==> src/rtl/cpu_defs_pkg.sv <==
// rtl/cpu_defs_pkg.sv - shared opcode, exception-code and address-map definitions
package cpu_defs;

    localparam logic [5:0] OP_LW  = 6'h23;
    localparam logic [5:0] OP_LH  = 6'h21;
    localparam logic [5:0] OP_LHU = 6'h25;
    localparam logic [5:0] OP_LB  = 6'h20;
    localparam logic [5:0] OP_LBU = 6'h24;
    localparam logic [5:0] OP_SW  = 6'h2B;
    localparam logic [5:0] OP_SH  = 6'h29;
    localparam logic [5:0] OP_SB  = 6'h28;

    localparam logic [4:0] EXC_NONE = 5'd0;
    localparam logic [4:0] EXC_ADEL = 5'd4;
    localparam logic [4:0] EXC_ADES = 5'd5;
    localparam logic [4:0] EXC_OV   = 5'd12;

    localparam logic [31:0] ADDR_DM_END    = 32'h0000_3000;
    localparam logic [31:0] ADDR_TMR0_BASE = 32'h0000_7F00;
    localparam logic [31:0] ADDR_TMR1_BASE = 32'h0000_7F10;
    localparam logic [31:0] ADDR_IG_BASE   = 32'h0000_7F20;
    localparam logic [31:0] ADDR_EXC_PC    = 32'h0000_4180;

    localparam logic [31:0] TMR_WIN_BYTES  = 32'd12;
    localparam logic [31:0] IG_WIN_BYTES   = 32'd4;
    localparam logic [31:0] TMR_COUNT_OFS  = 32'd8;

    typedef enum logic [1:0] {
        SZ_WORD = 2'd0,
        SZ_HALF = 2'd1,
        SZ_BYTE = 2'd2
    } acc_size_e;

    // Half-open window test: base <= addr < base + bytes.
    function automatic logic in_window(input logic [31:0] addr,
                                       input logic [31:0] base,
                                       input logic [31:0] bytes);
        return (addr >= base) && (addr < base + bytes);
    endfunction

endpackage

==> src/rtl/mem_access_unit.sv <==
// rtl/mem_access_unit.sv - combinational load/store decode, lane shaping and address checks
module mem_access_unit
    import cpu_defs::*;
#(
    parameter logic [31:0] DM_END    = ADDR_DM_END,
    parameter logic [31:0] TMR0_BASE = ADDR_TMR0_BASE,
    parameter logic [31:0] TMR1_BASE = ADDR_TMR1_BASE,
    parameter logic [31:0] IG_BASE   = ADDR_IG_BASE
) (
    input  logic [5:0]  opcode,
    input  logic [31:0] addr,
    input  logic [31:0] wsrc,
    input  logic [31:0] rdata,
    input  logic [4:0]  exccode_in,
    input  logic        exc_ov,
    input  logic        req,
    output logic [3:0]  byteen,
    output logic [31:0] wdata,
    output logic [4:0]  exccode,
    output logic [31:0] load_data,
    output logic        is_load
);

    logic        is_store;
    logic        sext;
    acc_size_e   size;
    logic [1:0]  lane;
    logic        misaligned;
    logic        in_dm;
    logic        in_dev;
    logic        to_count;
    logic        bad_addr;
    logic [3:0]  byteen_raw;
    logic [15:0] half_sel;
    logic [7:0]  byte_sel;

    // Decode the access kind, then judge the address and shape both data paths.
    always_comb begin
        is_load  = 1'b0;
        is_store = 1'b0;
        sext     = 1'b0;
        size     = SZ_WORD;
        case (opcode)
            OP_LW:  begin is_load  = 1'b1; size = SZ_WORD;              end
            OP_LH:  begin is_load  = 1'b1; size = SZ_HALF; sext = 1'b1; end
            OP_LHU: begin is_load  = 1'b1; size = SZ_HALF;              end
            OP_LB:  begin is_load  = 1'b1; size = SZ_BYTE; sext = 1'b1; end
            OP_LBU: begin is_load  = 1'b1; size = SZ_BYTE;              end
            OP_SW:  begin is_store = 1'b1; size = SZ_WORD;              end
            OP_SH:  begin is_store = 1'b1; size = SZ_HALF;              end
            OP_SB:  begin is_store = 1'b1; size = SZ_BYTE;              end
            default: ;
        endcase

        lane       = addr[1:0];
        misaligned = ((size == SZ_WORD) && (lane != 2'b00)) ||
                     ((size == SZ_HALF) && lane[0]);
        in_dm      = (addr < DM_END);
        in_dev     = in_window(addr, TMR0_BASE, TMR_WIN_BYTES) ||
                     in_window(addr, TMR1_BASE, TMR_WIN_BYTES) ||
                     in_window(addr, IG_BASE, IG_WIN_BYTES);
        // Timer count registers are read-only from software.
        to_count   = (addr == TMR0_BASE + TMR_COUNT_OFS) ||
                     (addr == TMR1_BASE + TMR_COUNT_OFS);
        bad_addr   = misaligned || exc_ov || !(in_dm || in_dev) ||
                     (in_dev && (size != SZ_WORD)) ||
                     (is_store && to_count);

        // Upstream exceptions are older and always take precedence.
        if (exccode_in != EXC_NONE)
            exccode = exccode_in;
        else if (is_load && bad_addr)
            exccode = EXC_ADEL;
        else if (is_store && bad_addr)
            exccode = EXC_ADES;
        else
            exccode = EXC_NONE;

        case (size)
            SZ_HALF: begin byteen_raw = 4'b0011 << lane; wdata = {2{wsrc[15:0]}}; end
            SZ_BYTE: begin byteen_raw = 4'b0001 << lane; wdata = {4{wsrc[7:0]}};  end
            default: begin byteen_raw = 4'b1111;         wdata = wsrc;            end
        endcase
        byteen = (is_store && !req && (exccode == EXC_NONE)) ? byteen_raw : 4'b0000;

        half_sel = lane[1] ? rdata[31:16] : rdata[15:0];
        case (lane)
            2'd1:    byte_sel = rdata[15:8];
            2'd2:    byte_sel = rdata[23:16];
            2'd3:    byte_sel = rdata[31:24];
            default: byte_sel = rdata[7:0];
        endcase
        case (size)
            SZ_HALF: load_data = {{16{sext & half_sel[15]}}, half_sel};
            SZ_BYTE: load_data = {{24{sext & byte_sel[7]}}, byte_sel};
            default: load_data = rdata;
        endcase
    end

endmodule

==> src/rtl/mem_stage_wb_reg.sv <==
// rtl/mem_stage_wb_reg.sv - M stage bus interface and M/W pipeline register
module mem_stage_wb_reg
    import cpu_defs::*;
#(
    parameter logic [31:0] DM_END    = ADDR_DM_END,
    parameter logic [31:0] TMR0_BASE = ADDR_TMR0_BASE,
    parameter logic [31:0] TMR1_BASE = ADDR_TMR1_BASE,
    parameter logic [31:0] IG_BASE   = ADDR_IG_BASE,
    parameter logic [31:0] EXC_PC    = ADDR_EXC_PC
) (
    input  logic        clk,
    input  logic        reset,
    input  logic        req,
    input  logic [31:0] m_ins,
    input  logic [4:0]  m_target_reg,
    input  logic [2:0]  m_t_new,
    input  logic [31:0] m_alu_ans,
    input  logic [31:0] m_write_data,
    input  logic [31:0] m_pcaddr,
    input  logic [4:0]  m_exccode_in,
    input  logic        m_exc_ov_dm,
    input  logic        m_bd,
    input  logic [31:0] m_rdata,
    output logic [31:0] m_addr,
    output logic [3:0]  m_byteen,
    output logic [31:0] m_wdata,
    output logic [4:0]  m_exccode,
    output logic        m_bd_out,
    output logic [31:0] w_ins,
    output logic [4:0]  w_target_reg,
    output logic [31:0] w_pcaddr,
    output logic [2:0]  w_t_new,
    output logic [31:0] w_data
);

    logic [31:0] load_data;
    logic        is_load;

    logic [31:0] w_ins_d,        w_ins_q;
    logic [4:0]  w_target_reg_d, w_target_reg_q;
    logic [31:0] w_pcaddr_d,     w_pcaddr_q;
    logic [2:0]  w_t_new_d,      w_t_new_q;
    logic [31:0] w_data_d,       w_data_q;

    mem_access_unit #(
        .DM_END    (DM_END),
        .TMR0_BASE (TMR0_BASE),
        .TMR1_BASE (TMR1_BASE),
        .IG_BASE   (IG_BASE)
    ) u_mau (
        .opcode     (m_ins[31:26]),
        .addr       (m_alu_ans),
        .wsrc       (m_write_data),
        .rdata      (m_rdata),
        .exccode_in (m_exccode_in),
        .exc_ov     (m_exc_ov_dm),
        .req        (req),
        .byteen     (m_byteen),
        .wdata      (m_wdata),
        .exccode    (m_exccode),
        .load_data  (load_data),
        .is_load    (is_load)
    );

    assign m_addr   = m_alu_ans;
    assign m_bd_out = m_bd;

    // Next M/W contents: a flush bubbles the stage and points W at the handler.
    always_comb begin
        w_ins_d        = m_ins;
        w_target_reg_d = m_target_reg;
        w_pcaddr_d     = m_pcaddr;
        w_t_new_d      = (m_t_new != 3'd0) ? m_t_new - 3'd1 : 3'd0;
        w_data_d       = is_load ? load_data : m_alu_ans;
        if (req) begin
            w_ins_d        = '0;
            w_target_reg_d = '0;
            w_pcaddr_d     = EXC_PC;
            w_t_new_d      = '0;
            w_data_d       = '0;
        end
    end

    // M/W register; reset overrides a simultaneous flush.
    always_ff @(posedge clk) begin
        if (reset) begin
            w_ins_q        <= '0;
            w_target_reg_q <= '0;
            w_pcaddr_q     <= '0;
            w_t_new_q      <= '0;
            w_data_q       <= '0;
        end else begin
            w_ins_q        <= w_ins_d;
            w_target_reg_q <= w_target_reg_d;
            w_pcaddr_q     <= w_pcaddr_d;
            w_t_new_q      <= w_t_new_d;
            w_data_q       <= w_data_d;
        end
    end

    assign w_ins        = w_ins_q;
    assign w_target_reg = w_target_reg_q;
    assign w_pcaddr     = w_pcaddr_q;
    assign w_t_new      = w_t_new_q;
    assign w_data       = w_data_q;

endmodule

==> config.mk <==
export PLATFORM = ihp-sg13g2
export DESIGN_NAME = mem_stage_wb_reg
export DESIGN_NICKNAME = d
export VERILOG_FILES = /design/src/rtl/cpu_defs_pkg.sv /design/src/rtl/mem_access_unit.sv /design/src/rtl/mem_stage_wb_reg.sv
export SDC_FILE = /design/constraint.sdc
export NUM_CORES = 1
export LEC_CHECK = 0
export ABC_AREA = 1
export BUFFER_PORTS_ARGS = -buffer_cell sg13g2_buf_4
export CAP_MARGIN = 20
export CORE_MARGIN = 25
export CORE_UTILIZATION = 45
export DETAILED_ROUTE_END_ITERATION = 6
export HOLD_SLACK_MARGIN = 0.15
export PLACE_DENSITY = 0.82
export SYNTH_ARGS = -nofsm -noshare
export SYNTH_HDL_FRONTEND = slang
export SYNTH_SLANG_ARGS = --single-unit
export TNS_END_PERCENT = 20
==> constraint.sdc <==
create_clock -name clk -period 1.55 [get_ports clk]
set_input_delay 0.31 -clock clk [delete_from_list [all_inputs] [get_ports clk]]
set_output_delay 0.31 -clock clk [all_outputs]
set_load 0.005 [all_outputs]
==> results.txt, run 1 <==
Area contributors post-synth -> dfrbpq_1 57%, nor2b_1 6.4%, buf_1 5.7%
# Taps -> 0
diode count -> 0
Top-Level Pins -> 356
layout cell share with drive strength beyond 1 -> 0.3951
cell leakage power -> 384.8 nW
initial core utilization -> 0.4584
slew of the pin with the lowest slew margin -> 0.2549 ns
drt total wl -> 39790 um
routed vias -> 6015
CP delay by family, top -> simple AND/OR/NAND/NOR gates
ANT nets after route -> 0
top-area cell type share of the netlist area -> 0.5651
Clk pin slew, worst setup/hold paths -> 0.03 ns
slowest CP cell -> nand3_1
total power divided by cell area -> 429.6 mW/mm2
Peak Freq -> 495.5 MHz
most frequent cells in the layout -> 354 x buf_4, 104 x dfrbpq_1, 104 x tiehi
CP Capture Type -> output pin
Pre-Repair DR Iteration Count -> 4
initial antenna violation count -> 0
critical path arrival -> 1.71 ns
Avg Cell Area, Syn -> 16.39 um2
Post-Synthesis Cells -> 550
# port buffers -> 353
setup TNS -> -2.509 ns
All-Layer GR Usage -> 0.1331
vias in the first global route -> 5873
pin count of the biggest net entering global routing -> 17
Detail Placement HPWL -> 29670 um
fin crit period -> 2.018 ns
first-pass GRT wire length -> 51620 um
PnR worst setup slack -> -0.4681 ns
final hold slack -> 0.1656 ns
Tot Pwr -> 0.007138 W
critical path class -> input port to output pin
Setup violations, final -> 15
Final Hold Fails -> 0
CP Data Required Time -> 1.24 ns
Final Max Slew Viols -> 0
Final period util -> 1.302
violated checks -> fanout limit, setup timing
P&R area growth vs syn -> 84.28%
#FFs+latches synth -> 104
nets -> 1273
max_slew headroom -> 0.8983
Worst Path Buf+Inv -> 4
Die Y -> 191.5 um
iteration-0 DRC count of the detailed router -> 538
CORE AREA -> 0.01967 mm2
status -> finished, violations left
CP Cell Sequence -> buf_4 > nor2_2 > nand2_2 > nor2_2 > buf_2 > nand4_1 > a21oi_1 > nand3_1 > nand3_1 > nand3_1 > buf_1 > nor3_2 > buf_4
HP Class -> input port to flop
drt drc -> 0
total gr overflow -> 0
Max stage delay on crit path -> 0.18 ns
CTS buffer count -> 17
Ys Warns -> 1
VDD IR max -> 0.01877 V
Startpoint Class -> input port
Worst path most repeated cell -> nand3_1
CTS H-Tree Depth -> 4
die area -> 0.03669 mm2
clk root buf -> buf_8
sequential element share of the synthesized area -> 0.5651
Cell Rows -> 37
max-fanout violation count -> 1
vias per inst -> 5.463
Die Wd -> 191.5 um
Placer Congestion -> 0.6624
CTS tree -> done
wire per inst -> 36.14 um
max_cap viols -> 0
clk buf depth -> 2
Synth Cell Area -> 0.009016 mm2
post-synth top area cell -> dfrbpq_1
CP max FO -> 2
clock sink count -> 104
RSZ-0062 raised after global routing -> true
commonest non-fill, non-tap cell in the layout -> buf_4
Cell variety after synth -> 27
[power breakdown]
part	switching (W)	internal, W
clock	0.000832	0.00156
sequential	0.0000280	0.00376
combinational	0.000398	0.000564
total	0.00126	0.00588
[cells in the mapped netlist]
library cell / n
dfrbpq_1: 104
buf_1: 71
nor2b_1: 64
nand2_1: 63
a21oi_1: 46
o21ai_1: 46
inv_1: 37
nor2_1: 31
a221oi_1: 16
nand3_1: 16
mux2_1: 14
a21oi_2: 10
nor3_1: 6
nand2b_1: 5
a22oi_1: 4
buf_2: 2
inv_2: 2
nand2_2: 2
nor2_2: 2
nor4_1: 2
a21o_1: 1
and3_1: 1
buf_8: 1
nand4_1: 1
nor2b_2: 1
or2_1: 1
tiehi: 1
[path summary, 6_finish.rpt]
| check | from | end | slack, ns | cells past startpoint |
|---|---|---|---|---|
| hold / removal | m_pcaddr[3] | w_pcaddr[3] | 0.17 | 2 |
| setup / recovery | m_alu_ans[30] | m_byteen[0] | -0.47 | 13 |
[stage by stage]
stage | cells | area (um2) | utilization | setup WS, ns
CTS | 1095 | 16440 | 0.8359 | -0.3160
detailed placement | 1053 | 15300 | 0.7781 | -0.4056
global placement | 1053 | 15300 | 0.7781 | -0.3511
global route | 1101 | 16610 | 0.8447 | -0.5303
floorplan | 653 | 9763 | - | 0.08973
finish | 1101 | 16610 | 0.8447 | -0.4681
[routing by layer]
layer,global-route usage,routed length (um),up-vias
Metal4,0.004527,2281,10
Metal1,-,-,2858
Metal5,0.0006736,85,-
Metal3,0.2017,16840,300
Metal2,0.3417,20590,2847
[area by class of cell]
cell class	instances	area, um2
fill	643	3055
timing repair buffer	497	6512
clock buffer	17	749.3
multi-input combinational	332	3244
inverter	39	215.9
sequential	104	5095
clock inverter	8	43.55
tie	104	754.8
[repair_timing]
item	in CTS	in global routing
pin swaps	7	9
endpoints found under the setup margin	30	28
setup buffers	10	0
hold endpoints to repair	13	6
resized for setup	23	14
hold buffers	11	6
[cells by family after synthesis]
kind of cell	Yosys count	share of synthesized area
compound gates	123	0.1407
buf+inv	113	0.08573
flops	104	0.5651
mux	14	0.02818
other cells	1	0.0008050
simple gates	195	0.1795
(Power assumes the default switching activity.)
==> run 2, diff against run 1 <==
--- a/config.mk
+++ b/config.mk
@@ -13,6 +13,7 @@
 export DETAILED_ROUTE_END_ITERATION = 6
 export HOLD_SLACK_MARGIN = 0.15
 export PLACE_DENSITY = 0.82
+export RECOVER_POWER = 50
 export SYNTH_ARGS = -nofsm -noshare
 export SYNTH_HDL_FRONTEND = slang
 export SYNTH_SLANG_ARGS = --single-unit
==> run 2 against run 1 <==
Against the previous run: the run still ends with fanout limit, setup timing unresolved; combinational power down 3.8%; setup slack gained 0.029 ns; clock-buffer cell count stayed put; first-iteration DRC count down 0.74%; global-route usage unchanged; critical path depth did not move; final area is 1.1% lower; wire length hardly changed; final cell count is the same; via count rose by 0.62%.
==> results.txt, run 2 (synthesized netlist as in run 1, its figures left out) <==
clk buf depth -> 2 (unchanged)
Clk pin slew, worst setup/hold paths -> 0.03 ns (about the same)
CTS H-Tree Depth -> 4 (unchanged)
post-layout instance area -> 0.01643 mm2 (was 0.01661 mm2)
most frequent cells in the layout -> 231 x buf_4, 128 x buf_1, 104 x dfrbpq_1, 104 x tiehi, 98 x dlygate4sd2_1 (was 354 x buf_4, 104 x dfrbpq_1, 104 x tiehi)
Die Wd -> 191.5 um (unchanged)
die area -> 0.03669 mm2 (unchanged)
wire per inst -> 36.15 um (was 36.14 um)
RSZ-0062 raised after global routing -> true (unchanged)
vias in the first global route -> 5873 (unchanged)
Final Hold Fails -> 0 (unchanged)
CTS buffer count -> 17 (unchanged)
fin crit period -> 1.989 ns (was 2.018 ns)
final hold slack -> 0.1659 ns (was 0.1656 ns)
max_cap viols -> 0 (unchanged)
Cell Rows -> 37 (unchanged)
All-Layer GR Usage -> 0.1331 (unchanged)
total gr overflow -> 0 (unchanged)
ANT nets after route -> 0 (unchanged)
CP Data Required Time -> 1.24 ns (about the same)
# Taps -> 0 (unchanged)
total power divided by cell area -> 431.7 mW/mm2 (was 429.6 mW/mm2)
initial core utilization -> 0.4584 (unchanged)
clock sink count -> 104 (unchanged)
max_slew headroom -> 0.9007 (was 0.8983)
CP max FO -> 2 (unchanged)
placed insts -> 1053 (unchanged)
routed vias -> 6052 (was 6015)
Final Max Slew Viols -> 0 (unchanged)
Setup WS pre-CTS -> -0.4056 ns (unchanged)
fin cells -> 1101 (unchanged)
status -> finished, violations left (unchanged)
Die Y -> 191.5 um (unchanged)
vias per inst -> 5.497 (was 5.463)
PnR worst setup slack -> -0.4394 ns (was -0.4681 ns)
slew of the pin with the lowest slew margin -> 0.2489 ns (was 0.2549 ns)
HP Class -> input port to flop (unchanged)
instance area at placement -> 0.01530 mm2 (unchanged)
initial antenna violation count -> 0 (unchanged)
Startpoint Class -> input port (unchanged)
Top-Level Pins -> 356 (unchanged)
# port buffers -> 353 (unchanged)
critical path class -> input port to output pin (unchanged)
CTS tree -> done (unchanged)
violated checks -> fanout limit, setup timing (unchanged)
Placer Congestion -> 0.6624 (unchanged)
drt total wl -> 39800 um (was 39790 um)
CORE AREA -> 0.01967 mm2 (unchanged)
nets -> 1273 (unchanged)
cell leakage power -> 373.2 nW (was 384.8 nW)
P&R area growth vs syn -> 82.25% (was 84.28%)
VDD IR max -> 0.01871 V (was 0.01877 V)
iteration-0 DRC count of the detailed router -> 534 (was 538)
max-fanout violation count -> 1 (unchanged)
critical path arrival -> 1.68 ns (was 1.71 ns)
first-pass GRT wire length -> 51620 um (unchanged)
setup TNS -> -2.417 ns (was -2.509 ns)
Final period util -> 1.283 (was 1.302)
CP Capture Type -> output pin (unchanged)
Detail Placement HPWL -> 29670 um (unchanged)
drt drc -> 0 (unchanged)
layout filler cell count -> 662 (was 643)
layout cell share with drive strength beyond 1 -> 0.2825 (was 0.3951)
Setup violations, final -> 16 (was 15)
clk root buf -> buf_8 (unchanged)
commonest non-fill, non-tap cell in the layout -> buf_4 (unchanged)
pin count of the biggest net entering global routing -> 17 (unchanged)
diode count -> 0 (unchanged)
Peak Freq -> 502.7 MHz (was 495.5 MHz)
Pre-Repair DR Iteration Count -> 5 (was 4)
## run 2: changes by cell type in the layout (fill, tap and decap cells not counted)
cell           previous run  this run
buf_1                   102       128
buf_2                    16        15
buf_4                   354       231
dlygate4sd2_1             0        98
## run 2: power breakdown
part | switching (W) | internal, W | total (W)
combinational | 0.000395 | 0.000529 | 0.000925
sequential | 0.0000206 | 0.00375 | 0.00378
clock | 0.000832 | 0.00156 | 0.00239
total | 0.00125 | 0.00584 | 0.00709
## run 2: timing repair
item | in CTS | in global routing
resized for setup | 23 | 14
hold buffers | 11 | 6
pin swaps | 7 | 9
endpoints found under the hold margin | 13 | 6
endpoints found under the setup margin | 30 | 28
setup buffers | 10 | 0
## run 2: final timing paths
path	startpoint	to	depth (start not counted)
hold / removal	m_pcaddr[3]	w_pcaddr[3]	2
setup / recovery	m_alu_ans[30]	m_byteen[1]	13
## run 2: critical path: stages
cell	delay [ns]
buf_4	0.06
nor2_2	0.08
nand2_2	0.08
nor2_2	0.11
buf_2	0.11
nand4_1	0.09
a21oi_1	0.10
nand3_1	0.16
nand3_1	0.11
nand3_1	0.13
buf_2	0.12
nor3_2	0.10
buf_4	0.11
## run 2: layout make-up
type                    instances  area [um2]  share of cell area
repair buffers                497        6329              0.3852
flip-flops and latches        104        5095              0.3101
multi-input cells             332        3244              0.1974
clock buffers                  17       749.3             0.04561
clock inverters                 8       43.55            0.002650
inverters                      39       215.9             0.01314
tie cells                     104       754.8             0.04594
## run 2: layer usage
| layer | up-vias | wire [um] | GRT usage |
|---|---|---|---|
| Metal5 | - | 87 | 0.0006736 |
| Metal3 | 296 | 16790 | 0.2017 |
| Metal2 | 2890 | 20740 | 0.3417 |
| Metal1 | 2862 | - | - |
| Metal4 | 4 | 2182 | 0.004527 |
## run 2: per-stage QoR
step	power, W	utilization
after floorplan	0.004048	-
after global placement	0.004652	0.7781
after detailed placement	0.004676	0.7781
after CTS	0.007070	0.8359
after global routing	0.007264	0.8353
final	0.007093	0.8353
==> run 3, diff against run 2 <==
--- a/config.mk
+++ b/config.mk
@@ -14,6 +14,7 @@
 export HOLD_SLACK_MARGIN = 0.15
 export PLACE_DENSITY = 0.82
 export RECOVER_POWER = 50
+export SKIP_LAST_GASP = 1
 export SYNTH_ARGS = -nofsm -noshare
 export SYNTH_HDL_FRONTEND = slang
 export SYNTH_SLANG_ARGS = --single-unit
==> run 3 against run 2 <==
Against the previous run: the run still ends with fanout limit, setup timing unresolved; maximum frequency grew 0.22%; wire length is essentially flat; first-iteration DRC count grew 9.9%; setup slack gained 0.0044 ns; hold slack gained 0.00090 ns; largest cell class unchanged.
==> results.txt, run 3 (synthesized netlist as in run 1, its figures left out) <==
wire length on Metal3 -> 16770 um (was 16790 um)
nets -> 1273 (unchanged)
CORE AREA -> 0.01967 mm2 (unchanged)
vias in the first global route -> 5869 (was 5873)
PnR worst setup slack -> -0.4350 ns (was -0.4394 ns)
Final Hold Fails -> 0 (unchanged)
VDD IR max -> 0.01870 V (was 0.01871 V)
Final Max Slew Viols -> 0 (unchanged)
Util after Layout -> 0.8341 (was 0.8353)
critical path class -> input port to output pin (unchanged)
Final period util -> 1.281 (was 1.283)
cell leakage power -> 374.3 nW (was 373.2 nW)
# Taps -> 0 (unchanged)
most frequent cells in the layout -> 231 x buf_4, 132 x buf_1, 104 x dfrbpq_1, 104 x tiehi, 98 x dlygate4sd2_1 (was 231 x buf_4, 128 x buf_1, 104 x dfrbpq_1, 104 x tiehi, 98 x dlygate4sd2_1)
drt drc -> 0 (unchanged)
clk buf depth -> 2 (unchanged)
CTS tree -> done (unchanged)
Clk pin slew, worst setup/hold paths -> 0.03 ns (about the same)
Startpoint Class -> input port (unchanged)
Die Y -> 191.5 um (unchanged)
violated checks -> fanout limit, setup timing (unchanged)
total gr overflow -> 0 (unchanged)
# port buffers -> 353 (unchanged)
CP max FO -> 2 (unchanged)
Die Wd -> 191.5 um (unchanged)
Setup WS pre-CTS -> -0.4056 ns (unchanged)
Top-Level Pins -> 356 (unchanged)
layout filler cell count -> 663 (was 662)
CP Cell Sequence -> buf_4 > nor2_2 > nand2_2 > nor2_2 > buf_2 > nand4_1 > a21oi_1 > nand3_1 > nand3_1 > nand3_1 > buf_1 > nor3_2 > buf_4 (was buf_4 > nor2_2 > nand2_2 > nor2_2 > buf_2 > nand4_1 > a21oi_1 > nand3_1 > nand3_1 > nand3_1 > buf_2 > nor3_2 > buf_4)
WL Metal4 -> 2307 um (was 2182 um)
P&R area growth vs syn -> 81.97% (was 82.25%)
drt total wl -> 39780 um (was 39800 um)
Detail Placement HPWL -> 29670 um (unchanged)
CTS H-Tree Depth -> 4 (unchanged)
pin count of the biggest net entering global routing -> 17 (unchanged)
HP Class -> input port to flop (unchanged)
max_cap viols -> 0 (unchanged)
routed vias -> 6030 (was 6052)
ANT nets after route -> 0 (unchanged)
diode count -> 0 (unchanged)
max-fanout violation count -> 1 (unchanged)
Max stage delay on crit path -> 0.15 ns (was 0.16 ns)
CTS buffer count -> 17 (unchanged)
critical path arrival -> 1.67 ns (was 1.68 ns)
clock sink count -> 104 (unchanged)
first-pass GRT wire length -> 51580 um (was 51620 um)
All-Layer GR Usage -> 0.1331 (about the same)
commonest non-fill, non-tap cell in the layout -> buf_4 (unchanged)
initial core utilization -> 0.4584 (unchanged)
slowest CP cell -> nand3_1 (unchanged)
Placer Congestion -> 0.6624 (unchanged)
RSZ-0062 raised after global routing -> true (unchanged)
layout cell share with drive strength beyond 1 -> 0.2779 (was 0.2825)
CP Capture Type -> output pin (unchanged)
die area -> 0.03669 mm2 (unchanged)
max_slew headroom -> 0.8915 (was 0.9007)
total power divided by cell area -> 432.1 mW/mm2 (was 431.7 mW/mm2)
status -> finished, violations left (unchanged)
slew of the pin with the lowest slew margin -> 0.2720 ns (was 0.2489 ns)
setup TNS -> -3.771 ns (was -2.417 ns)
clk root buf -> buf_8 (unchanged)
Peak Freq -> 503.8 MHz (was 502.7 MHz)
CP Data Required Time -> 1.24 ns (about the same)
fin crit period -> 1.985 ns (was 1.989 ns)
Cell Rows -> 37 (unchanged)
Setup violations, final -> 30 (was 16)
iteration-0 DRC count of the detailed router -> 587 (was 534)
vias per inst -> 5.477 (was 5.497)
Pre-Repair DR Iteration Count -> 5 (unchanged)
Metal2 wire length -> 20620 um (was 20740 um)
wire per inst -> 36.13 um (was 36.15 um)
initial antenna violation count -> 0 (unchanged)
Worst path most repeated cell -> nand3_1 (unchanged)
-- run 3: cell count changes in the layout (fill, tap and decap cells not counted) --
cell and delta:
nor2_1 +1, buf_8 -1, buf_1 +4, buf_2 -3, nor2_2 -1
-- run 3: timing repair --
action,in CTS,in global routing
hold buffers,11,6
hold endpoints to repair,13,6
setup endpoints to repair,30,30
resized for setup,17,12
pin swaps,7,9
setup buffers,10,0
-- run 3: where the power goes --
| part | switching (W) | internal [W] | total (W) |
|---|---|---|---|
| clock network | 0.000830 | 0.00156 | 0.00239 |
| registers | 0.0000208 | 0.00375 | 0.00378 |
| logic | 0.000395 | 0.000527 | 0.000923 |
-- run 3: path summary, 6_finish.rpt --
| kind | from | to | slack, ns | cells after the start |
|---|---|---|---|---|
| worst max-delay path | m_alu_ans[30] | m_byteen[0] | -0.43 | 13 |
| worst min-delay path | m_pcaddr[3] | w_pcaddr[3] | 0.17 | 2 |
-- run 3: per-layer routing --
metal | global-route usage | vias to the layer above | share of wire
Metal1 | - | 2860 | -
Metal5 | 0.0006736 | - | 0.0020
Metal4 | 0.004282 | 4 | 0.058
Metal2 | 0.3415 | 2871 | 0.52
Metal3 | 0.2018 | 295 | 0.42
-- run 3: worst max-delay path: cells and delay by family --
kind                   cells  cell delay (ns)
and+or+nand+nor            8             0.84
AOI/OAI and AO/OA          1             0.11
buffers and inverters      4             0.40
-- run 3: final cells by class --
cell class	instances	area (um2)	area share
multi-input cells	332	3241	0.1975
clock inverters	8	43.55	0.002654
inverters	39	215.9	0.01316
clock buffers	17	749.3	0.04568
tie cells	104	754.8	0.04601
repair buffers	497	6307	0.3844
flip-flops and latches	104	5095	0.3106
-- run 3: per-stage QoR --
step           hold WS, ns  instances  cell area [um2]  total power, W
2_1_floorplan       0.3627        653             9763        0.004048
3_3_place_gp        0.4525       1053            15300        0.004652
6_report            0.1668       1101            16410        0.007089
4_1_cts             0.1526       1095            16430        0.007068
3_5_place_dp        0.4545       1053            15300        0.004676
5_1_grt             0.1495       1101            16410        0.007261
